### config.mk
export PLATFORM = asap7
export DESIGN_NAME = despachante_pedidos
export DESIGN_NICKNAME = d
export VERILOG_FILES = /design/src/rtl/despachante_pedidos.sv
export SDC_FILE = /design/constraint.sdc
export NUM_CORES = 1
export LEC_CHECK = 0
export BUFFER_PORTS_ARGS = -buffer_cell BUFx2_ASAP7_75t_R
export CORE_ASPECT_RATIO = 1.5
export CORE_MARGIN = 1.2
export CORE_UTILIZATION = 40
export CORNER = TC
export CTS_BUF_LIST = BUFx8_ASAP7_75t_R
export DETAILED_ROUTE_END_ITERATION = 8
export GPL_TIMING_DRIVEN = 0
export MAX_ROUTING_LAYER = M5
export PLACE_DENSITY_LB_ADDON = 0.12
export SETUP_SLACK_MARGIN = 5.0
export SLEW_MARGIN = 20
export SYNTH_ARGS = -nofsm -noshare
export SYNTH_HDL_FRONTEND = slang
export SYNTH_SLANG_ARGS = --single-unit
### constraint.sdc
# times in ps, capacitances in fF
create_clock -name clk -period 350 [get_ports clk]
set_clock_uncertainty 5 [all_clocks]
set_input_delay 70 -clock clk [delete_from_list [all_inputs] [get_ports clk]]
set_output_delay 70 -clock clk [all_outputs]
set_load 1 [all_outputs]
### src/rtl/despachante_pedidos.sv
// Coffee order dispatcher.
// Buffers incoming orders and hands them to a downstream coffee machine one
// at a time. Each handoff is a single start pulse, after which the dispatcher
// follows the machine through its brewing cycle and counts completed coffees.
module despachante_pedidos #(
    parameter int         PROFUNDIDADE = 4,
    parameter logic [3:0] IDLE_CODE    = 4'd1,
    parameter int         TIMEOUT      = 16
) (
    input  logic       clk,
    input  logic       rst,
    input  logic       pedido,
    input  logic [3:0] machine_state,
    output logic       start,
    output logic [2:0] pendentes,
    output logic       cheio,
    output logic       descartado,
    output logic       ocupado,
    output logic       erro,
    output logic [7:0] cafes_prontos
);

    // The timer only has to reach TIMEOUT-1, so $clog2(TIMEOUT) bits suffice.
    localparam int             TW         = (TIMEOUT < 2) ? 1 : $clog2(TIMEOUT);
    localparam logic [TW-1:0]  TIMER_LAST = TW'(TIMEOUT - 1);
    localparam logic [2:0]     DEPTH      = 3'(PROFUNDIDADE);

    typedef enum logic [1:0] {
        ESPERA  = 2'd0,
        DISPARO = 2'd1,
        SAIDA   = 2'd2,
        CICLO   = 2'd3
    } estado_t;

    estado_t       state;
    logic [TW-1:0] timer;
    logic          machine_idle;
    logic          dispatching;

    assign machine_idle = (machine_state == IDLE_CODE);
    assign dispatching  = (state == DISPARO);

    // Status flags are plain decodes of registered state.
    assign cheio   = (pendentes == DEPTH);
    assign ocupado = (state != ESPERA);

    // Order counter: an order arriving while one is dispatched cancels out,
    // so a full queue never drops an order in the DISPARO cycle.
    always_ff @(posedge clk) begin
        if (rst) begin
            pendentes  <= 3'd0;
            descartado <= 1'b0;
        end else begin
            descartado <= 1'b0;
            if (pedido && !dispatching) begin
                if (cheio) begin
                    descartado <= 1'b1;
                end else begin
                    pendentes <= pendentes + 3'd1;
                end
            end else if (!pedido && dispatching) begin
                pendentes <= pendentes - 3'd1;
            end
        end
    end

    // Dispatch FSM: fire one start pulse, wait for the machine to leave idle
    // (or give up after TIMEOUT cycles), then wait for it to return to idle.
    always_ff @(posedge clk) begin
        if (rst) begin
            state         <= ESPERA;
            start         <= 1'b0;
            erro          <= 1'b0;
            cafes_prontos <= 8'd0;
            timer         <= '0;
        end else begin
            start <= 1'b0;
            case (state)
                ESPERA: begin
                    if ((pendentes != 3'd0) && machine_idle) begin
                        state <= DISPARO;
                        start <= 1'b1;
                    end
                end
                DISPARO: begin
                    state <= SAIDA;
                    timer <= '0;
                end
                SAIDA: begin
                    if (!machine_idle) begin
                        state <= CICLO;
                    end else if (timer == TIMER_LAST) begin
                        erro  <= 1'b1;
                        state <= ESPERA;
                    end else begin
                        timer <= timer + 1'b1;
                    end
                end
                CICLO: begin
                    if (machine_idle) begin
                        state <= ESPERA;
                        if (cafes_prontos != 8'hFF) begin
                            cafes_prontos <= cafes_prontos + 8'd1;
                        end
                    end
                end
                default: begin
                    state <= ESPERA;
                end
            endcase
        end
    end

endmodule

After elaboration in Yosys (flattened, before gate mapping)
Index checks and enable logic that the tools add are counted.
Widths: inputs -> output; s select.
- reductions and logical operators: 17
- $add $sub $neg: 4
- bitwise operators: 2
- eq/ne operators: 13
- muxes and demuxes: 13
- operators by type and width (operator ; count):
    $reduce_and 3->1 ; 4
    $ne 2x2->1 const B ; 5
    $mux 3 ; 3
    $add 8x1->8 const B ; 1
    $mux 2 ; 4
    $mux 4 ; 2
    $ne 8x8->1 const B ; 1
    $pmux 2 s4 ; 1
    $pmux 4 s2 ; 1
    $reduce_bool 2->1 ; 3
    $add 4x1->4 const B ; 1
    $eq 2x2->1 const B ; 2
    $eq 4x1->1 const B ; 1
    $eq 4x4->1 const B ; 1
    $reduce_or 2->1 ; 2
    $add 3x1->3 const B ; 1
    $eq 3x3->1 const B ; 1
    $logic_and 1x1->1 ; 3
    $ne 3x3->1 const B ; 1
    $reduce_bool 3->1 ; 1
    $sub 3x1->3 const B ; 1
    $eq 2x1->1 const B ; 1
    $logic_not 1->1 ; 2
    $logic_not 2->1 ; 1
    other kinds (3) ; 5
- register bits after elaboration: 20
- input bits: 7

Logic depth before layout (Yosys ltp)
Gate-level depths: netlist (run 1).
- word-level depth: 5
- mapped depth: 6
- mapped depth without buffers: 4

Worst setup path after synthesis (run 1)
OpenSTA, ideal clock, no wires.
- path type: input to register
- start: input machine_state[2]
- end: register cafes_prontos[7]
- arrival time: 225.9 ps
- setup time: 21.6 ps
- setup slack: 97.5 ps
- stages: 5
- path buffers: 1
- data required time: 323.4 ps
- cells stage by stage: OR2x2 -> OR5x1 -> BUFx6f -> OR5x1 -> AOI21x1
- cells in the longest elaborated chain, start to end: 2
- RTL lines (item ; line ; text):
    start, declared ; 13 ; input logic [3:0] machine_state,
    $eq 4x1->1 ; 40 ; assign machine_idle = (machine_state == IDLE_CODE);
    $reduce_and 3->1 (no source line) ; -- ;
    end signal, assigned ; 103 ; cafes_prontos <= cafes_prontos + 8'd1;
    end, declared ; 20 ; output logic [7:0] cafes_prontos
Every way passes these cells.
A chain may end at the register's enable or synchronous reset.

Worst setup path after layout (run 1)
- start: register pendentes[1]
- end: output cheio
- cells in the longest elaborated chain, start to end: 1
- RTL lines (item ; line ; text):
    start, declared ; 15 ; output logic [2:0] pendentes,
    start signal, assigned ; 59 ; pendentes <= pendentes + 3'd1;
    start signal, assigned ; 62 ; pendentes <= pendentes - 3'd1;
    $eq 3x3->1 ; 44 ; assign cheio = (pendentes == DEPTH);
    end, declared ; 16 ; output logic cheio,
Every way passes these cells.

==> metrics.md, run 1 <==
| Metric | Value |
|---|---|
| Area delta synth->final | `23.56%` |
| Die Ht | `10.24 µm` |
| Clk pwr share | `42.0%` |
| # rows | `28` |
| Syn_nets | `142` |
| Vias after detailed routing | `1245` |
| Slew Viols, Final | `0` |
| Synth Area per Inst | `0.1215 µm²` |
| Post-Synthesis Cells | `135` |
| Hold Vio Cnt, Final | `0` |
| # hold bufs at CTS | `0` |
| Pleak | `18.21 nW` |
| CTS tree | `built` |
| Status | `completed` |
| Async SR Flop Fraction | `0%` |
| DIE AREA | `78.13 µm²` |
| Final setup TNS | `0 ps` |
| Overall global routing resource usage | `6.727%` |
| H-tree lvl count | `1` |
| Cell Area, Synth | `16.40 µm²` |
| Worst Reg-to-Reg Cells | `5` |
| Skew-Pair Late Insertion Delay | `45 ps` |
| CTS buffer count | `3` |
| GRT M2 Usage | `9.569%` |
| P_int | `0.1140 mW` |
| Setup crit end kind | `primary output` |
| CTS Buffer Depth | `2` |
| Drt pass-1 iters | `3` |
| Fillers | `247` |
| Boundary Pins | `23` |
| Crit start category | `register` |
| Hold crit path type | `in2reg` |
| CTS root buf | `BUFx8` |
| Ant diodes | `0` |
| Share of cells above drive strength 1 | `33.75%` |
| Sequential cell area | `5.832 µm²` |
| First-pass GRT wire length | `521 µm` |
| Pwr dens | `7130 mW/mm²` |
| Cells along the critical path | `AND2x2, AND2x2, BUFx2` |
| Layout net count | `168` |
| P_sw | `0.03050 mW` |
| Multi-input gate area | `8.981 µm²` |
| Max Fanout on Critical Path | `5` |
| DRC | `0` |
| Iteration-0 DRC Markers | `4` |
| M3 Use GR | `11.55%` |
| Main synth FF type | `DFFHQNx1` |
| Tmin final | `267.8 ps` |
| Worst setup path class | `reg2out` |
| Post-CTS resize count | `0` |
| Worst Setup SP | `pendentes[1]` |
| M4 Use GR | `1.374%` |
| Placer Congestion | `0.4851` |
| Clk slew on worst S/H paths | `16 ps` |
| Grt ovf | `0` |
| # clock sinks | `20` |
| Max incr delay on CP | `71 ps` |
| Port Buffers | `21` |
| Die W | `7.628 µm` |
| Sequential share of power | `48.8%` |
| Sequential fraction of the synthesis area | `35.56%` |
| Switching Fraction | `21.11%` |
| Dpl hpwl | `247.2 µm` |
| YS warnings | `1` |
| FF-to-FF Start | `state[0]` |
| Vias in the first global route | `1194` |
| CP required | `275 ps` |
| Logic gate share of total power | `9.2%` |
| Max Cap Viol | `0` |
| R2R setup slack | `109 ps` |
| RSZ-0062 raised after global routing | `no` |
| Tcrit/Tclk final | `76.50%` |
| Postcts setup bufs | `0` |
| Drt total wl | `319 µm` |
| WHS | `42.44 ps` |
| ANT nets after route | `0` |
| Initial Utilization | `41.85%` |
| Vias per cell | `5.764` |
| Largest net degree at the start of global routing | `12` |
| Core area | `39.19 µm²` |
| Max-slew headroom | `81.00%` |
| Slew @ Worst Pin | `60.79 ps` |
| Worst R2R End | `cafes_prontos[7]` |
| Slowest-stage cell, CP | `DFFHQNx1` |
| Setup violators final | `0` |
| Register bit total from synthesis | `20` |
| Maximum vdd drop | `3277 µV` |
| Worst Setup EP | `cheio` |
| GR peak layer | `M3` |
| Worst setup margin | `82.24 ps` |
| Max frequency | `3735 MHz` |
| Distinct cells, synth | `27` |
| Pre-CTS setup slack | `73.42 ps` |
| Most frequent CP cell | `AND2x2` |
| WL/cell | `1.477 µm` |
| Critical path arrival | `193 ps` |
-- metal layers --
metal	wire length, µm	vias to the layer above
M5	17	0
M2	114	663
M1	-	522
M6	0	0
M3	170	42
M4	16	18
M7	0	-
-- power groups by stage --
stage          registers [mW]  logic (mW)  clock network [mW]
3_5_place_dp           0.0727      0.0133                   0
4_1_cts                0.0705      0.0134              0.0618
2_1_floorplan          0.0726     0.00977                   0
3_3_place_gp           0.0727      0.0133                   0
6_report               0.0705      0.0133              0.0607
5_1_grt                0.0704      0.0140              0.0642
-- metrics by stage --
| stage | cells | cell area, µm² | utilization (%) | total power [mW] |
|---|---|---|---|---|
| global route | 216 | 20.27 | 51.71 | 0.1485 |
| floorplan | 135 | 16.40 | - | 0.08232 |
| CTS | 216 | 20.27 | 51.71 | 0.1457 |
| finish | 216 | 20.27 | 51.71 | 0.1445 |
| detailed placement | 212 | 19.57 | 49.93 | 0.08604 |
| global placement | 212 | 19.57 | 49.93 | 0.08596 |
-- area by class of cell --
type                       count  area share, %
buffer                         7          2.878
clock buffer                   4          3.453
inverter                      23          4.964
multi-input combinational     85          44.32
sequential                    20          28.78
tap                           56          8.058
timing repair buffer          21          7.554
-- sequential cells by signal, summed over array words and instances (netlist names) --
name / count
state: 2
descartado: 1
timer: 4
start: 1
cafes_prontos: 8
pendentes: 3
erro: 1
-- synthesized netlist by cell type (2+ instances only) --
| cell type | n | area, µm² |
|---|---|---|
| OA211x2 | 4 | 0.4666 |
| OA21x2 | 7 | 0.7144 |
| NAND2x1 | 3 | 0.2624 |
| OR5x1 | 3 | 0.3499 |
| AND5x1 | 3 | 0.3499 |
| AND4x1 | 4 | 0.4082 |
| OAI21x1 | 3 | 0.3499 |
| NOR2x1 | 10 | 0.8748 |
| OR4x1 | 7 | 0.7144 |
| DFFHQNx1 | 20 | 5.832 |
| AND2x2 | 2 | 0.1750 |
| OR3x1 | 5 | 0.4374 |
| NOR3x1 | 3 | 0.4811 |
| AO21x1 | 6 | 0.5249 |
| BUFx2 | 6 | 0.4374 |
| OR2x2 | 5 | 0.4374 |
| AND3x1 | 8 | 0.6998 |
| AOI21x1 | 5 | 0.5832 |
| INVx1 | 23 | 1.006 |
-- critical path, delay by kind of cell (launching register included) --
| kind | cells | cell delay, ps |
|---|---|---|
| buffers and inverters | 1 | 19 |
| DFF | 1 | 71 |
| and+or+nand+nor | 2 | 57 |
-- kinds of logic after synthesis --
family | share of synthesized area, %
buffers and inverters | 9.689
and+or+nand+nor | 33.33
DFF | 35.56
AOI/OAI and AO/OA | 21.42
-- how the worst min path moves through the flow --
stage                                  end        startpoint  cells past startpoint
after floorplan           cafes_prontos[7]  cafes_prontos[7]                      1
after global placement            timer[3]          timer[3]                      1
after detailed placement  cafes_prontos[7]  cafes_prontos[7]                      1
after CTS                       descartado            pedido                      2
after global routing            descartado            pedido                      2
final                           descartado            pedido                      2
-- cell usage in the layout (no fill, tap or decap), types with 6 or more instances in the layout --
| cell type | count |
|---|---|
| BUFx2 | 27 |
| INVx1 | 23 |
| DFFHQNx1 | 20 |
| NOR2x1 | 10 |
| AND3x1 | 8 |
| OA21x2 | 7 |
| OR4x1 | 7 |
| AO21x1 | 6 |
Power figures use the tool's default switching activity.
==> inputs of run 2 (changes only) <==
clock period = 230 ps   (was 350 ps; I/O delays follow)
==> metrics.md, run 2 (same netlist as run 1, synthesis figures left out) <==
| Metric | Value |
|---|---|
| Top Family by Delay on Critical Path | `flip-flops` |
| Port Buffers | `21` |
| Max FFs per register | `8` |
| Vias per cell | `5.747` |
| CP required | `179 ps` |
| Skew-Pair Late Insertion Delay | `45 ps` |
| Initial Utilization | `41.85%` |
| Setup violators final | `0` |
| Overall global routing resource usage | `7.257%` |
| WL/cell | `1.416 µm` |
| Cells along the critical path | `INVx1, AND2x2, BUFx3` |
| Hold crit path type | `in2reg` |
| CTS buffer count | `3` |
| Pwr dens | `10120 mW/mm²` |
| Hold Vio Cnt, Final | `0` |
| Status | `completed` |
| Iteration-0 DRC Markers | `39` |
| Tmin final | `225.0 ps` |
| Layout net count | `185` |
| Crit path buf inv count | `2` |
| CTS tree | `built` |
| Slew Viols, Final | `0` |
| Largest net degree at the start of global routing | `12` |
| Worst setup path class | `reg2out` |
| Post-Layout Cell Count | `233` |
| Placer Congestion | `0.4829` |
| Most frequent cells in the layout | `21 x INVx1, 21 x BUFx2, 20 x DFFHQNx1, 17 x BUFx3, 10 x NOR2x1` |
| H-tree lvl count | `1` |
| DRC | `0` |
| Max incr delay on CP | `65 ps` |
| Share of cells above drive strength 1 | `41.81%` |
| Ant diodes | `0` |
| Logic gate share of total power | `11.4%` |
| Die W | `7.628 µm` |
| Drt pass-1 iters | `2` |
| Worst Setup EP | `cheio` |
| Clk slew on worst S/H paths | `15 ps` |
| Maximum vdd drop | `4498 µV` |
| Max Cap Viol | `0` |
| Top flop regs | `cafes_prontos (8), timer (4), pendentes (3)` |
| Placed instance count | `212` |
| Core area | `39.19 µm²` |
| R2R setup slack | `7 ps` |
| Setup crit end kind | `primary output` |
| Worst Reg-to-Reg Cells | `5` |
| Switching Fraction | `21.35%` |
| First-pass GRT wire length | `571 µm` |
| FF-to-FF Start | `state[0]` |
| Worst Setup SP | `pendentes[2]` |
| Drt total wl | `330 µm` |
| Max frequency | `4444 MHz` |
| Tcrit/Tclk final | `97.83%` |
| Max-slew headroom | `80.97%` |
| Area delta synth->final | `35.65%` |
| P_int | `0.1771 mW` |
| Final setup TNS | `0 ps` |
| Die Ht | `10.24 µm` |
| Sequential share of power | `47.3%` |
| Boundary Pins | `23` |
| Clk pwr share | `41.3%` |
| # rows | `28` |
| WHS | `19.95 ps` |
| Slowest-stage cell, CP | `DFFHQNx1` |
| Worst R2R End | `cafes_prontos[6]` |
| Vias in the first global route | `1373` |
| # clock sinks | `20` |
| Slew @ Worst Pin | `60.89 ps` |
| Critical path arrival | `174 ps` |
| Grt ovf | `0` |
| Biggest register | `cafes_prontos` |
| Pleak | `23.18 nW` |
| DIE AREA | `78.13 µm²` |
| P_sw | `0.04809 mW` |
| Crit start category | `register` |
| Dpl hpwl | `238.9 µm` |
| CTS root buf | `BUFx8` |
| Vias after detailed routing | `1339` |
| RSZ-0062 raised after global routing | `yes` |
| # hold bufs at CTS | `0` |
| ANT nets after route | `0` |
| Max Fanout on Critical Path | `4` |
| Crit. path cell count | `3` |
| CTS Buffer Depth | `2` |
| Hold depth | `2` |
[run 2: metrics by stage]
stage	setup WS, ps	area [µm²]	power (mW)	util, %
5_1_grt	-1.770	22.25	0.2308	56.77
3_5_place_dp	-14.21	19.60	0.1310	50.00
6_report	4.987	22.25	0.2252	56.77
2_1_floorplan	0.4284	16.43	0.1253	-
3_3_place_gp	-14.07	19.60	0.1308	50.00
4_1_cts	3.069	21.72	0.2262	55.43
[run 2: final cells by class]
type                    instances  area (µm²)
clock buffers                   4      0.6998
repair buffers                 38       3.266
fillers                       242       16.94
well taps                      56       1.633
flip-flops and latches         20       5.832
inverters                      23       1.035
plain buffers                   7      0.7436
multi-input cells              85       9.040
[run 2: worst min-delay path by stage]
stage | start | to | slack (ps)
after detailed placement | timer[3] | timer[3] | 56
after global routing | pedido | descartado | 20
after global placement | timer[3] | timer[3] | 55
final | pedido | descartado | 20
after CTS | pedido | descartado | 19
after floorplan | pedido | descartado | 43
[run 2: what timing repair did]
action                                 4_1_cts  5_1_grt
resized for setup                            7        5
setup buffers                               13        4
setup endpoints to repair                    9        9
pin swaps                                    2        2
endpoints found under the hold margin        0        0
[run 2: power by group through the flow]
stage	Clock (mW)	Sequential [mW]	Combinational [mW]
2_1_floorplan	0	0.110	0.0149
3_3_place_gp	0	0.111	0.0202
3_5_place_dp	0	0.111	0.0204
4_1_cts	0.0943	0.107	0.0253
5_1_grt	0.0972	0.106	0.0270
6_report	0.0930	0.107	0.0256
[run 2: worst register-to-register path, stage delays in order, from the launching register on]
cell	delay, ps
DFFHQNx1	60
BUFx6f	25
OR5x1	41
BUFx6f	23
OR4x1	40
AOI211x1	16
[run 2: routing by layer]
layer | part of all wire (%) | wire, µm | vias up | track usage, %
M7 | 0 | 0 | - | -
M6 | 0 | 0 | 0 | -
M5 | 3.9 | 13 | 0 | 2.072
M4 | 6.1 | 20 | 18 | 1.427
M3 | 55 | 182 | 55 | 12.86
M2 | 34 | 113 | 710 | 10.46
M1 | - | - | 556 | -
